### config.mk
export PLATFORM = asap7
export DESIGN_NAME = fwd_stall_unit
export DESIGN_NICKNAME = d
export VERILOG_FILES = /design/src/rtl/fwd_stall_unit.sv
export SDC_FILE = /design/constraint.sdc
export NUM_CORES = 1
export LEC_CHECK = 0
export BUFFER_PORTS_ARGS = -buffer_cell BUFx3_ASAP7_75t_R
export CAP_MARGIN = 40
export CORE_ASPECT_RATIO = 1.5
export CORE_UTILIZATION = 56
export CORNER = TC
export CTS_CLUSTER_SIZE = 10
export DETAILED_ROUTE_END_ITERATION = 10
export PLACE_DENSITY = 0.95
export SLEW_MARGIN = 40
export SYNTH_ARGS = -nofsm -noshare
export SYNTH_HDL_FRONTEND = slang
export SYNTH_SLANG_ARGS = --single-unit
### constraint.sdc
# times in ps, capacitances in fF
create_clock -name cpu_clk -period 490 [get_ports cpu_clk]
set_input_delay 49 -clock cpu_clk [delete_from_list [all_inputs] [get_ports cpu_clk]]
set_output_delay 49 -clock cpu_clk [all_outputs]
set_load 1 [all_outputs]
### src/rtl/fwd_stall_unit.sv
// ID-stage operand forwarding, load-use / MEM-wait stall generation, WB history buffer and stuck-load watchdog.
// Optional performance counters (StallCycles, FwdHits) are built only when FWD_PERF_CNT_EN is defined.

module fwd_stall_unit #(
  parameter int DATA_W    = 32,
  parameter int NUM_READ  = 2,
  parameter int RF_WR_LAT = 2,
  parameter int TIMEOUT   = 255,
  parameter int WAIT_W    = 8
) (
  input  logic                       cpu_clk,
  input  logic                       cpu_rst,
  input  logic [NUM_READ*5-1:0]      IDReadRegister,
  input  logic [NUM_READ-1:0]        IDReadEnable,
  input  logic [NUM_READ*DATA_W-1:0] IDRegisterData,
  input  logic [4:0]                 EXWriteRegister,
  input  logic                       EXWriteEnable,
  input  logic                       EXIsLoad,
  input  logic [DATA_W-1:0]          EXWriteData,
  input  logic [4:0]                 MEMWriteRegister,
  input  logic                       MEMWriteEnable,
  input  logic                       MEMIsLoad,
  input  logic [DATA_W-1:0]          MEMWriteData,
  input  logic [DATA_W-1:0]          MEMDramData,
  input  logic                       MEMDramValid,
  input  logic [4:0]                 WBWriteRegister,
  input  logic                       WBWriteEnable,
  input  logic [DATA_W-1:0]          WBWriteData,
  output logic [NUM_READ*DATA_W-1:0] NewRegisterData,
  output logic                       LoadUseStall,
  output logic                       MemStall,
  output logic                       HazardError
`ifdef FWD_PERF_CNT_EN
  ,
  output logic [31:0]                StallCycles,
  output logic [31:0]                FwdHits
`endif
);

  // With no write latency a single always-invalid entry keeps the lookup logic uniform.
  localparam int HL = (RF_WR_LAT > 0) ? RF_WR_LAT : 1;
  localparam logic [WAIT_W-1:0] TO_V = WAIT_W'(TIMEOUT);

  typedef enum logic {RUN, MEM_WAIT} state_t;

  logic              hist_v [HL];
  logic [4:0]        hist_r [HL];
  logic [DATA_W-1:0] hist_d [HL];

  logic [NUM_READ-1:0] ex_hit;
  logic [NUM_READ-1:0] mem_hit;
  logic [NUM_READ-1:0] wb_hit;
  logic [DATA_W-1:0]   mem_fwd;
  logic                ld_use_raw;
  logic                mem_stall_raw;

  state_t            state;
  logic [WAIT_W-1:0] wait_cnt;
  logic [WAIT_W-1:0] wait_nxt;

  generate
    if (RF_WR_LAT > 0) begin : g_hist
      always_ff @(posedge cpu_clk or posedge cpu_rst) begin
        if (cpu_rst) begin
          for (int j = 0; j < HL; j++) begin
            hist_v[j] <= 1'b0;
            hist_r[j] <= '0;
            hist_d[j] <= '0;
          end
        end else begin
          hist_v[0] <= WBWriteEnable && (WBWriteRegister != 5'd0);
          hist_r[0] <= WBWriteRegister;
          hist_d[0] <= WBWriteData;
          for (int j = 1; j < HL; j++) begin
            hist_v[j] <= hist_v[j-1];
            hist_r[j] <= hist_r[j-1];
            hist_d[j] <= hist_d[j-1];
          end
        end
      end
    end else begin : g_no_hist
      always_comb begin
        for (int j = 0; j < HL; j++) begin
          hist_v[j] = 1'b0;
          hist_r[j] = '0;
          hist_d[j] = '0;
        end
      end
    end
  endgenerate

  assign mem_fwd = MEMIsLoad ? MEMDramData : MEMWriteData;

`ifdef FWD_PERF_CNT_EN
  logic [NUM_READ-1:0] fwd_hit;
`endif

  for (genvar gi = 0; gi < NUM_READ; gi++) begin : g_port
    logic [4:0]        rd;
    logic              rd_ok;
    logic              h_hit;
    logic [DATA_W-1:0] h_dat;
    logic [DATA_W-1:0] sel;

    assign rd          = IDReadRegister[gi*5 +: 5];
    assign rd_ok       = IDReadEnable[gi] && (rd != 5'd0);
    assign ex_hit[gi]  = rd_ok && EXWriteEnable  && (EXWriteRegister  == rd);
    assign mem_hit[gi] = rd_ok && MEMWriteEnable && (MEMWriteRegister == rd);
    assign wb_hit[gi]  = rd_ok && WBWriteEnable  && (WBWriteRegister  == rd);

    // Scan oldest to youngest so the youngest matching entry wins.
    always_comb begin
      h_hit = 1'b0;
      h_dat = '0;
      for (int j = HL - 1; j >= 0; j--) begin
        if (rd_ok && hist_v[j] && (hist_r[j] == rd)) begin
          h_hit = 1'b1;
          h_dat = hist_d[j];
        end
      end
    end

    always_comb begin
      sel = IDRegisterData[gi*DATA_W +: DATA_W];
      if (ex_hit[gi])       sel = EXWriteData;
      else if (mem_hit[gi]) sel = mem_fwd;
      else if (wb_hit[gi])  sel = WBWriteData;
      else if (h_hit)       sel = h_dat;
    end

    assign NewRegisterData[gi*DATA_W +: DATA_W] =
      cpu_rst ? IDRegisterData[gi*DATA_W +: DATA_W] : sel;

`ifdef FWD_PERF_CNT_EN
    assign fwd_hit[gi] = ex_hit[gi] || mem_hit[gi] || wb_hit[gi] || h_hit;
`endif
  end

  assign ld_use_raw    = (|ex_hit) && EXIsLoad;
  assign mem_stall_raw = MEMIsLoad && MEMWriteEnable && !MEMDramValid;

  assign LoadUseStall = !cpu_rst && ld_use_raw;
  assign MemStall     = !cpu_rst && mem_stall_raw;

  assign wait_nxt = (&wait_cnt) ? wait_cnt : wait_cnt + 1'b1;

  always_ff @(posedge cpu_clk or posedge cpu_rst) begin
    if (cpu_rst) begin
      state       <= RUN;
      wait_cnt    <= '0;
      HazardError <= 1'b0;
    end else begin
      case (state)
        RUN: begin
          if (mem_stall_raw) begin
            state    <= MEM_WAIT;
            wait_cnt <= '0;
          end
        end
        MEM_WAIT: begin
          if (!mem_stall_raw) begin
            state <= RUN;
          end else begin
            wait_cnt <= wait_nxt;
            if ((TIMEOUT != 0) && (wait_nxt == TO_V)) HazardError <= 1'b1;
          end
        end
      endcase
    end
  end

`ifdef FWD_PERF_CNT_EN
  always_ff @(posedge cpu_clk or posedge cpu_rst) begin
    if (cpu_rst) begin
      StallCycles <= '0;
      FwdHits     <= '0;
    end else begin
      if (LoadUseStall || MemStall) StallCycles <= StallCycles + 32'd1;
      if (|fwd_hit)                 FwdHits     <= FwdHits + 32'd1;
    end
  end
`endif

endmodule
==> impl_summary.md, run 1 <==
Floorplanning
From left edge to right edge, the die measures 15.6 µm. The site row count is 75. The floorplan step defined a die boundary enclosing 348 µm².

After floorplanning, the core was sized to cover 273 µm². The overall die height is 22.3 µm. For this configuration, the core starts out at a cell density of 0.565. between 200 and 300 I/O pins were placed.

Synth
The post-synthesis average cell area is roughly 0.12 µm². The number of instances in the synthesized netlist is 1266. The post-synthesis cell type count is 39. The number of synthesized register bits is 86. The register area share after synthesis is 0.211. The number of warnings printed during yosys synthesis is 1. The synthesized netlist occupies a cell area of ~150 µm².

Placement
The estimated wirelength of the detail-placed design is 3.38 mm. During placement, the flow inserted port buffers numbering between 200 and 300. Routability-driven placement finished with a final weighted congestion of 0.589. The worst slack at placement is ~46 ps.

Setup path
The count of cells along the worst register-to-register path is 6. The launch point of the critical path is hist_r[8]. The signal on the critical path passes through XOR2x2 > AND4x1 > AND4x1 > BUFx16f > AO211x2 > AO211x2 > AND3x2 > BUFx3. The dominant delay contributor by cell family on the critical path is simple AND/OR/NAND/NOR gates. The number of cells on the critical path is 8. The launching element type of the critical path is a flip-flop. The worst path arrival time is 459 ps.

The critical path buffer and inverter count is 2. The worst setup path is captured at an output pin. The critical path's largest stage delay is between 70 and 80 ps. The type of the setup path with the least slack is flip-flop to output pin. The slowest stage of the critical path belongs to the cell DFFASRHQNx1_ASAP7_75t_R.

The startpoint identified for the worst register-to-register timing path is wait_cnt[0]. Of all nets on the critical path, the largest fanout is 64. The required arrival time at the worst endpoint is approximately 440 ps.

Route
The M4 layer wire length in the routed design is 770 µm. The detailed router finished its first iteration with 411 violations. The post-detailed-route count of antenna-violating nets is 0. For this run, design rule violations remaining after detail routing come to 0. The amount of wire on M3 after detailed routing is 2.55 mm. The per-cell via count in the routed design is 8.43. Before antenna repair, the detailed router went through 4 iterations. The total number of vias is 15000. Dividing the detail-routed wire length by the instance count gives 2.81 µm.

Summed over all layers, the routed wires come to 5.01 mm. The sum of routed wire segments on M2 is 1.38 mm.

Power and ir drop
The worst-case IR drop observed on VDD is 1.71 mV. The leakage power figure is around 0.15 µW. The power after layout is 579 µW.

The cell area power density is 3090 nW/µm².

Clock tree
The H-tree was split into 3 levels. The buffer type at the clock tree root is BUFx4_ASAP7_75t_R. The clock sink count is 86. The number of buffers between clock root and the deepest sink is 2.

After clock tree synthesis, the clock-pin slew on the worst setup and hold paths is between 20 and 30 ps. The later pin in the worst-skew pair is clocked with a latency of 69 ps. The clock tree from TritonCTS is done. Buffers inserted during clock tree synthesis total 9.

Timing
The number of endpoints failing setup at the final stage is 13. The worst hold slack across all endpoints is 9.56 ps. The worst pin sits at a relative slew slack of 0.394. The number of max-slew violations in the final report came to 0.

Of the available clock period, the critical path in the final layout requires 1.04. At the pin with the least slew margin, the transition time is 194 ps. The maximum frequency from static timing analysis is 1.97 GHz. The setup slack of the critical path after layout is -18.3 ps. The clock period minus final worst setup slack is about 510 ps. The clock arrives with 5.84 ps of skew.

The hold violation total from the final report is 0.

Finish
The number of diodes added for antenna fixing is 0. The utilization after layout is 0.685. The fraction of layout cells with a size suffix above 1 is 0.452. The layout overhead on the synthesized area is 21.3%. The number of fill cells in the layout is 1295.

The number of nets in the finished design is between 1500 and 2000.

GRT
The number of global-route vias before repair is about 14000. The maximum number of pins on one net before global-route repair is 153. The overall fraction of global-route tracks in use is 0.168. The first global-routing pass estimated 7.49 mm of wire. The residual overflow from global routing is 0.

Min path
The source of the worst hold timing path is WBWriteData[1]. The tightest min-delay check is of the input pin to flip-flop type. Counting instances, the worst hold path has a depth of 3.

Status
The run finished, with violations left. The final reports fail on negative setup slack.

Job
The tool flagged a number of max-cap violations equal to 0.
layout by cell type, fill, tap and decap left out, drive strengths merged, types with 41 or more instances in the layout:
| cell | count |
|---|---|
| BUF | 413 |
| AO21 | 166 |
| INV | 126 |
| AND2 | 100 |
| AND3 | 96 |
| DFFASRHQN | 86 |
| TIEHI | 86 |
| AND4 | 75 |
| OA21 | 73 |
| AOI21 | 71 |
| OR3 | 67 |
| AO211 | 64 |
| OR4 | 41 |
| NAND2 | 41 |
flip-flops by register name, summed over array words and instances (netlist names):
signal / flops
hist_r: 10
hist_v: 2
HazardError: 1
hist_d: 64
wait_cnt: 8
state: 1
area by class of cell:
class | instances | area (µm²) | area share
Inverter | 122 | 5.38 | 0.0287
Timing Repair Buffer | 403 | 35.4 | 0.189
Tie cell | 86 | 3.76 | 0.0201
Sequential cell | 86 | 32.6 | 0.174
Clock inverter | 4 | 0.306 | 0.00163
Tap cell | 150 | 4.37 | 0.0233
Clock buffer | 10 | 0.991 | 0.00529
Multi-Input combinational cell | 923 | 104 | 0.558
cells by family after synthesis:
kind of cell	count (synthesis)	share of synthesized area
xor+xnor	42	0.0438
other cells	1	0.000283
compound gates	447	0.367
flops	86	0.211
buf+inv	257	0.113
simple gates	433	0.265
routing by layer:
metal  track usage  share of wire
M3           0.361           0.51
M2           0.338           0.28
M7        0.000481              0
M4          0.0521           0.15
M6               0              0
M5          0.0669          0.061
cell usage after synthesis (all sizes together):
| cell type | instances | area share |
|---|---|---|
| AND2 | 100 | 0.057 |
| AO211 | 64 | 0.097 |
| AOI221 | 32 | 0.042 |
| AOI21 | 71 | 0.054 |
| OR5 | 3 | 0.0023 |
| NAND2 | 41 | 0.024 |
| XNOR2 | 15 | 0.016 |
| OAI21 | 1 | 0.00076 |
| AND5 | 2 | 0.0026 |
| OR4 | 41 | 0.027 |
| AND4 | 74 | 0.049 |
| AO32 | 32 | 0.024 |
| NOR2 | 5 | 0.0028 |
| NAND3 | 2 | 0.0029 |
| XOR2 | 27 | 0.028 |
| BUF | 135 | 0.078 |
| OR2 | 1 | 0.00057 |
| OA22 | 3 | 0.0028 |
| AND3 | 96 | 0.057 |
| INV | 122 | 0.035 |
| NOR3 | 1 | 0.0010 |
| DFFASRHQN | 86 | 0.21 |
| AO21 | 166 | 0.094 |
| OA211 | 2 | 0.0015 |
| AOI22 | 3 | 0.0028 |
| OR3 | 67 | 0.038 |
| TIEHI | 1 | 0.00028 |
| OA21 | 73 | 0.048 |
stage by stage:
step,cell area [µm²],setup TNS [ps],cells
after detailed placement,180,0,1692
after CTS,187,0,1782
after global placement,180,0,1692
after floorplan,158,0,1351
after global routing,187,-0.241,1784
final,187,-130,1784
power by group:
part / total, µW / leakage, µW / switching [µW] / internal, µW
clock network: 115 / 0.00148 / 76.2 / 38.7
logic: 287 / 0.135 / 135 / 152
registers: 177 / 0.0152 / 8.61 / 168
total: 579 / 0.152 / 220 / 359
worst min-delay path: stages:
cell and delay [ps]:
BUFx2_ASAP7_75t_R 15, BUFx3_ASAP7_75t_R 17, BUFx2_ASAP7_75t_R 17
repair_timing:
item | in CTS | in global routing
resized for setup | 0 | 2
setup buffers | 0 | 1
hold buffers | 75 | 0
hold endpoints to repair | 38 | 0
cloned | 1 | 0
pin swaps | 0 | 5
endpoints found under the setup margin | 16 | 14
worst paths after layout:
| check | to | slack (ps) |
|---|---|---|
| max in group asynchronous | hist_d[47] | 309 |
| worst max-delay path | NewRegisterData[20] | -18 |
| worst min register to register | hist_v[0] | 54 |
| worst max register to register | wait_cnt[3] | 178 |
| worst min-delay path | hist_d[33] | 10 |
| min in group asynchronous | hist_d[33] | 69 |
No activity file was read; power rests on OpenSTA's default activity.
==> inputs of run 2 (changes only) <==
CORE_UTILIZATION = 51   (was 56)
PLACE_DENSITY = 0.92   (was 0.95)
clock period = 414 ps   (was 490 ps; I/O delays follow)
==> run 2 against run 1 <==
  * The run still ends with negative setup slack unresolved
  * Non-clock buffer count rose by 31
  * Via count rose by 2.1%
  * Utilization is 3.6 points lower
  * Worst setup slack got worse by 16 ps
  * Clock-buffer cell count is 1 higher
  * First-iteration DRC count up 11%
  * Register-to-register slack got worse by 76 ps
  * Largest cell class unchanged
  * Highest routed layer is now M7
==> impl_summary.md, run 2 (synthesized netlist as in run 1, its figures left out) <==
Finish
Once layout is complete, the cells apart from fillers number about 1800. The area taken by multi-input logic gates is 105 µm². In the final layout, the share of cells above drive strength 1 is 0.464. The largest registers in the layout are hist_d x64, hist_r x10, wait_cnt x8. After the last flow step, the layout net total stands at 1888.

The number of diodes added for antenna fixing is 0. In the layout the commonest cells are BUFx3_ASAP7_75t_R, AO21x1_ASAP7_75t_R, INVx1_ASAP7_75t_R. The flip-flop count of the largest register after layout is 64. The most common library cell in the layout ignoring fill and taps is BUFx3_ASAP7_75t_R.

Counting the fill cells in the layout gives 1486. The layout overhead on the synthesized area is 25.2%. The utilization after layout is 0.649. hist_d holds more flip-flops than any other register. Across the whole layout, storage elements account for 32.6 µm².

Setup path
The worst setup path is captured at an output pin. The required arrival time at the worst endpoint is 373 ps. The critical path buffer and inverter count is 3. Data arrives at the worst endpoint at between 400 and 500 ps.

The cell family contributing the most delay on the critical path is simple AND/OR/NAND/NOR gates. Traced cell by cell, the critical path runs through BUFx3 > XOR2x2 > AND4x1 > AND4x2 > BUFx6f > AND2x2 > AOI221x1 > OA21x2 > BUFx3. The type of the setup path with the least slack is flip-flop to output pin.

The slowest library cell on the worst path is DFFASRHQNx1_ASAP7_75t_R. Along the worst path, the maximum fanout reaches 20. In this design, the critical path's most frequently occurring cell is BUFx3_ASAP7_75t_R. The critical path's largest stage delay is approximately 73 ps. The worst setup path is launched from a flip-flop.

Timing
The number of max-slew violations in the final report was 0. The worst hold slack across all endpoints is 4.78 ps. The hold violation total from the final report is 0. The final worst clock skew is 5.07 ps. The worst path in the final design needs a cycle of 449 ps, including I/O delays and setup.

The ratio of final minimum period to clock period is 1.08. The number of endpoints failing setup at the final stage is 64. Static timing analysis puts the maximum clock frequency at 2.23 GHz. Setup total negative slack on the finished layout was measured at -1752 ps.

The setup slack of the critical path after layout is -34.7 ps. Setup repair after global routing could not meet its margin everywhere. For the pin with the worst max-slew slack, the measured transition is 214 ps. In this run the tightest slew margin relative to its limit is 0.331.

Clock tree
Clock latency on the worst-skew pair, taken at its later pin, is a little under 70 ps. The buffer type at the clock tree root is BUFx4_ASAP7_75t_R. TritonCTS built the clock tree.

Clock-pin slew was measured on the worst setup and hold paths at 31 ps. The clock passes through at most 2 buffers. Clock tree synthesis inserted a total of 9 buffers. The H-tree was split into 3 levels. The tree built by TritonCTS fans out to 86 sinks.

Route
The DRC marker count from the first detailed-route iteration is 456. Dividing the detail-routed wire length by the instance count gives 2.90 µm. The iteration count of the initial detailed-routing pass is 6. Across all layers, the routed design uses 15300 vias. The post-detailed-route count of antenna-violating nets is 0.

The wire length after detailed routing is around 5.3 mm. For this run, design rule violations remaining after detail routing come to 0. The per-cell via count in the routed design is 8.42.

Floorplanning
The die outline area is between 300 and 400 µm². The floorplan has 78 rows. The overall die height is approximately 23 µm. The floorplan step set the die width to 16.2 µm.

294 I/O pins were placed. The initial utilization of the core area, before any placement, comes to 0.518. The floorplan step defined a core boundary enclosing 298 µm².

Power and ir drop
The leakage power figure is between 0.15 and 0.2 µW. The cell area power density is about 3700 nW/µm². IR analysis of the VDD net gives a maximum drop of 1.93 mV.

GRT
The overall fraction of global-route tracks in use is 0.162. The first global-routing pass estimated between 7 and 8 mm of wire. The residual overflow from global routing is 0. The number of global-route vias before repair is roughly 14000. The maximum number of pins on one net before global-route repair is 65.

Placement
The number of placed instances with taps included is 1710. The estimated wirelength of the detail-placed design is approximately 3.6 mm. Port buffering added a little under 300 buffers. The global placement routability congestion is 0.621.

Status
The final reports fail on negative setup slack. The flow ran to the end, but the final reports show violations.

Job
The number of max-cap violations is 0.

Min path
The class of the most critical hold timing path is input pin to flip-flop.
run 2: cell types whose count changed in the layout (fill, tap and decap cells not counted), moves of 2 or more:
cell	delta
BUFx8_ASAP7_75t_R	+2
INVx3_ASAP7_75t_R	-2
BUFx10_ASAP7_75t_R	-2
BUFx2_ASAP7_75t_R	+5
AND4x1_ASAP7_75t_R	-3
BUFx4f_ASAP7_75t_R	+2
BUFx6f_ASAP7_75t_R	+20
BUFx12f_ASAP7_75t_R	+10
AND4x2_ASAP7_75t_R	+2
BUFx3_ASAP7_75t_R	-4
run 2: what timing repair did:
item,in CTS,in global routing
pin swaps,2,44
gates cloned,2,6
resized for setup,18,34
endpoints found under the setup margin,64,64
setup buffers,1,6
hold buffers,75,6
endpoints found under the hold margin,38,6
run 2: worst paths after layout:
kind	slack [ps]	to	cells after the start	startpoint
setup / recovery	-35	NewRegisterData[46]	9	hist_r[8]
setup reg to reg	103	wait_cnt[5]	6	wait_cnt[0]
min in group asynchronous	36	hist_d[0]	3	cpu_rst
hold reg to reg	50	hist_v[0]	1	hist_v[1]
hold / removal	5	hist_d[37]	3	WBWriteData[5]
max in group asynchronous	313	hist_d[43]	3	cpu_rst
run 2: worst register-to-register path, stage delays in order (launching register included):
cell	delay (ps)
DFFASRHQNx1_ASAP7_75t_R	87
OR4x1_ASAP7_75t_R	59
OR4x1_ASAP7_75t_R	52
NOR2x1_ASAP7_75t_R	28
NOR2x1_ASAP7_75t_R	23
AO21x1_ASAP7_75t_R	27
AOI22x1_ASAP7_75t_R	15
run 2: power by group:
part           switching [µW]  internal (µW)  total [µW]  leakage, µW
combinational             163            185         347        0.148
clock                    97.1           62.7         160      0.00215
sequential               10.1            199         209       0.0152
total                     270            446         716        0.166
run 2: per-layer routing:
layer  share of wire  wire length, µm  GRT usage
M7            0.0032               17    0.00450
M6           0.00019                1   0.000166
M5             0.072              382     0.0733
M4              0.16              853     0.0500
M3              0.49             2600      0.344
M2              0.27             1420      0.322
run 2: stage by stage:
stage / total power (µW) / cell area, µm² / setup slack (ps)
floorplan: 429 / 158 / 36.8
global placement: 535 / 182 / 30.2
detailed placement: 539 / 182 / 28.5
CTS: 706 / 190 / -34.5
global route: 734 / 193 / -43.3
finish: 716 / 193 / -34.7
run 2: layout make-up:
type,count,area share
inverters,122,0.0278
flip-flops and latches,86,0.169
clock buffers,11,0.00656
repair buffers,434,0.210
clock inverters,5,0.00362
multi-input cells,922,0.541
tie cells,86,0.0195
well taps,156,0.0235
==> inputs of run 3 (changes only) <==
SKIP_CTS_REPAIR_TIMING = 1   (was unset)
==> run 3 against run 2 <==
  * The run still ends with negative setup slack unresolved
  * Non-clock buffer count up 3
  * Critical path depth unchanged
  * Fmax up 0.20%
  * Hold slack about the same
  * Clock power about the same
  * Critical endpoint is now NewRegisterData[4]
  * Largest power group unchanged
==> impl_summary.md, run 3 (synthesized netlist as in run 1, its figures left out) <==
Status
The flow ran to the end, but the final reports show violations. The checks that failed: negative setup slack.

Timing
Subtracting the final worst setup slack from the clock period gives 448 ps. The setup slack of the critical path after layout is -33.8 ps. Derived from the worst setup path, the maximum achievable clock frequency is 2.23 GHz.

The number of endpoints failing setup at the final stage is 64. Setup repair after global routing could not meet its margin everywhere. In the finished design, the share of the clock period the worst path needs comes to 1.08. The number of max-slew violations in the final report was 0.

The final worst clock skew is 5.47 ps. The hold violation total from the final report is 0. The worst pin sits at a relative slew slack of 0.482. The actual slew at the worst max-slew pin is 166 ps.

Power and ir drop
The power after layout is 717 µW. The worst-case vdd ir drop is 1.81 mV. Summed over all cells, the static leakage comes to 0.164 µW.

In this run the power density over the cells is 3710 nW/µm².

Setup path
The worst setup path is captured at an output pin. The critical path's largest stage delay is 73 ps. By startpoint and endpoint, the worst setup path is classified as flip-flop to output pin. The critical path buffer and inverter count is 3. The launching element type of the critical path is a flip-flop. For the worst setup path, the data arrival time is 406 ps. The slowest library cell on the worst path is DFFASRHQNx1_ASAP7_75t_R. The cell family contributing the most delay on the critical path is simple AND/OR/NAND/NOR gates. By instance count, the cell type seen most on the critical path is AO211x2_ASAP7_75t_R. The required arrival time at the worst endpoint is roughly 370 ps. The critical path goes through XOR2x2 > AND4x1 > AND4x2 > BUFx6f > BUFx12f > AO211x2 > AO211x2 > AND3x2 > BUFx3. Along the worst path, the maximum fanout reaches 8.

Placement
The number of placed instances with taps included is approximately 1700. Detailed placement ended at an HPWL of 3.60 mm. The count of input and output buffers is ~290. At the end of routability-driven placement, the weighted congestion stood at approximately 0.62.

Clock tree
After clock tree synthesis, the clock-pin slew on the worst setup and hold paths is 31 ps. The number of clock buffers added by TritonCTS is 9. The clock latency on the worst-skew pair is ~69 ps. The clock tree from TritonCTS is done. The total number of H-tree levels is 3.

The longest clock path from root to sink contains 2 buffers. For this design, the sink count on the clock tree is 86. CTS placed an instance of BUFx4_ASAP7_75t_R at the clock tree root.

Finish
Ranked by flip-flop count, first place goes to hist_d. The number of fill cells in the layout is 1486. Excluding fillers, the count of instances in the completed layout stands at 1825. The largest registers in the layout are hist_d x64, hist_r x10, wait_cnt x8. In the layout the commonest cells are BUFx3_ASAP7_75t_R, AO21x1_ASAP7_75t_R, INVx1_ASAP7_75t_R. The layout overhead on the synthesized area is 25.0%. The fraction of layout cells with a size suffix above 1 is 0.466. Leaving out fill and tap cells, the most frequent cell in the layout is BUFx3_ASAP7_75t_R.

The flip-flop count of the largest register after layout is 64. The final layout contains 1891 nets. The number of diodes added for antenna fixing is 0.

Route
The remaining design rule violation count is 0. For this run, the detailed router's first-pass iteration total came to 5. The DRC marker count from the first detailed-route iteration is approximately 400. The per-cell via count in the routed design is 8.44.

After detailed routing, the average wire length per cell comes to 2.89 µm. The detailed router placed 15400 vias in this run. The post-detailed-route count of antenna-violating nets is 0. The wire length after detailed routing is approximately 5.3 mm.

GRT
The overall fraction of global-route tracks in use is 0.157. For this run the aggregate overflow at the end of global routing stands at 0. The maximum number of pins on one net before global-route repair is 65. The first global-routing pass estimated 7.48 mm of wire. The number of global-route vias before repair came to about 14000.

Floorplanning
The floorplan has 78 rows. The overall die height is 23.3 µm. The effective utilization at floorplan is 0.518. The core region is 298 µm². The die outline area is 378 µm². In this run the horizontal extent of the chip is 16.2 µm. In this run the count of I/O pins placed on the die edge is a little under 300.

Job
The tool flagged a number of max-cap violations equal to 0.

Min path
The class of the most critical hold timing path is input pin to flip-flop.
==> run 3: through the flow <==
stage                     setup WS, ps  utilization  instance area [µm²]  hold slack, ps  setup TNS (ps)
final                            -33.8        0.648                  193            4.79           -1846
after global routing             -46.4        0.648                  193           0.277           -2658
after CTS                        -51.9        0.616                  184           -33.3           -2314
after detailed placement          28.5        0.610                  182            46.7               0
after global placement            30.2        0.610                  182            46.6               0
after floorplan                   36.8            -                  158            31.0               0
==> run 3: report_power, final <==
| part | internal [µW] | switching [µW] |
|---|---|---|
| sequential | 199 | 9.90 |
| combinational | 185 | 163 |
| clock | 62.7 | 97.0 |
==> run 3: layout make-up <==
class	instances	area, µm²	area share
Inverter	122	5.38	0.0279
Tap cell	156	4.55	0.0236
Multi-Input combinational cell	922	105	0.542
Sequential cell	86	32.6	0.169
Timing Repair Buffer	437	40.2	0.208
Clock buffer	11	1.27	0.00657
Tie cell	86	3.76	0.0195
Clock inverter	5	0.700	0.00362
==> run 3: worst reg2reg max path: stages, from the launching register on <==
cell,delay [ps]
DFFASRHQNx1_ASAP7_75t_R,86
OR4x1_ASAP7_75t_R,59
OR4x1_ASAP7_75t_R,51
NOR2x1_ASAP7_75t_R,27
NOR2x1_ASAP7_75t_R,23
AO21x1_ASAP7_75t_R,27
AOI22x1_ASAP7_75t_R,15
==> run 3: metal layers <==
metal / routed length [µm] / GRT usage / vias up
M1: - / - / 5307
M2: 1420 / 0.316 / 7869
M3: 2630 / 0.329 / 1850
M4: 872 / 0.0480 / 360
M5: 343 / 0.0710 / 15
M6: 4 / 0.000497 / 10
M7: 19 / 0.00555 / -
==> run 3: path summary, 6_finish.rpt <==
check	start	endpoint	slack, ps	depth (start not counted)
worst max-delay path	hist_r[8]	NewRegisterData[4]	-34	9
worst max register to register	wait_cnt[0]	wait_cnt[5]	106	6
min in group asynchronous	cpu_rst	hist_d[0]	37	3
max in group asynchronous	cpu_rst	hist_d[43]	316	3
worst min register to register	hist_v[1]	hist_v[0]	50	1
worst min-delay path	WBWriteData[5]	hist_d[37]	5	3
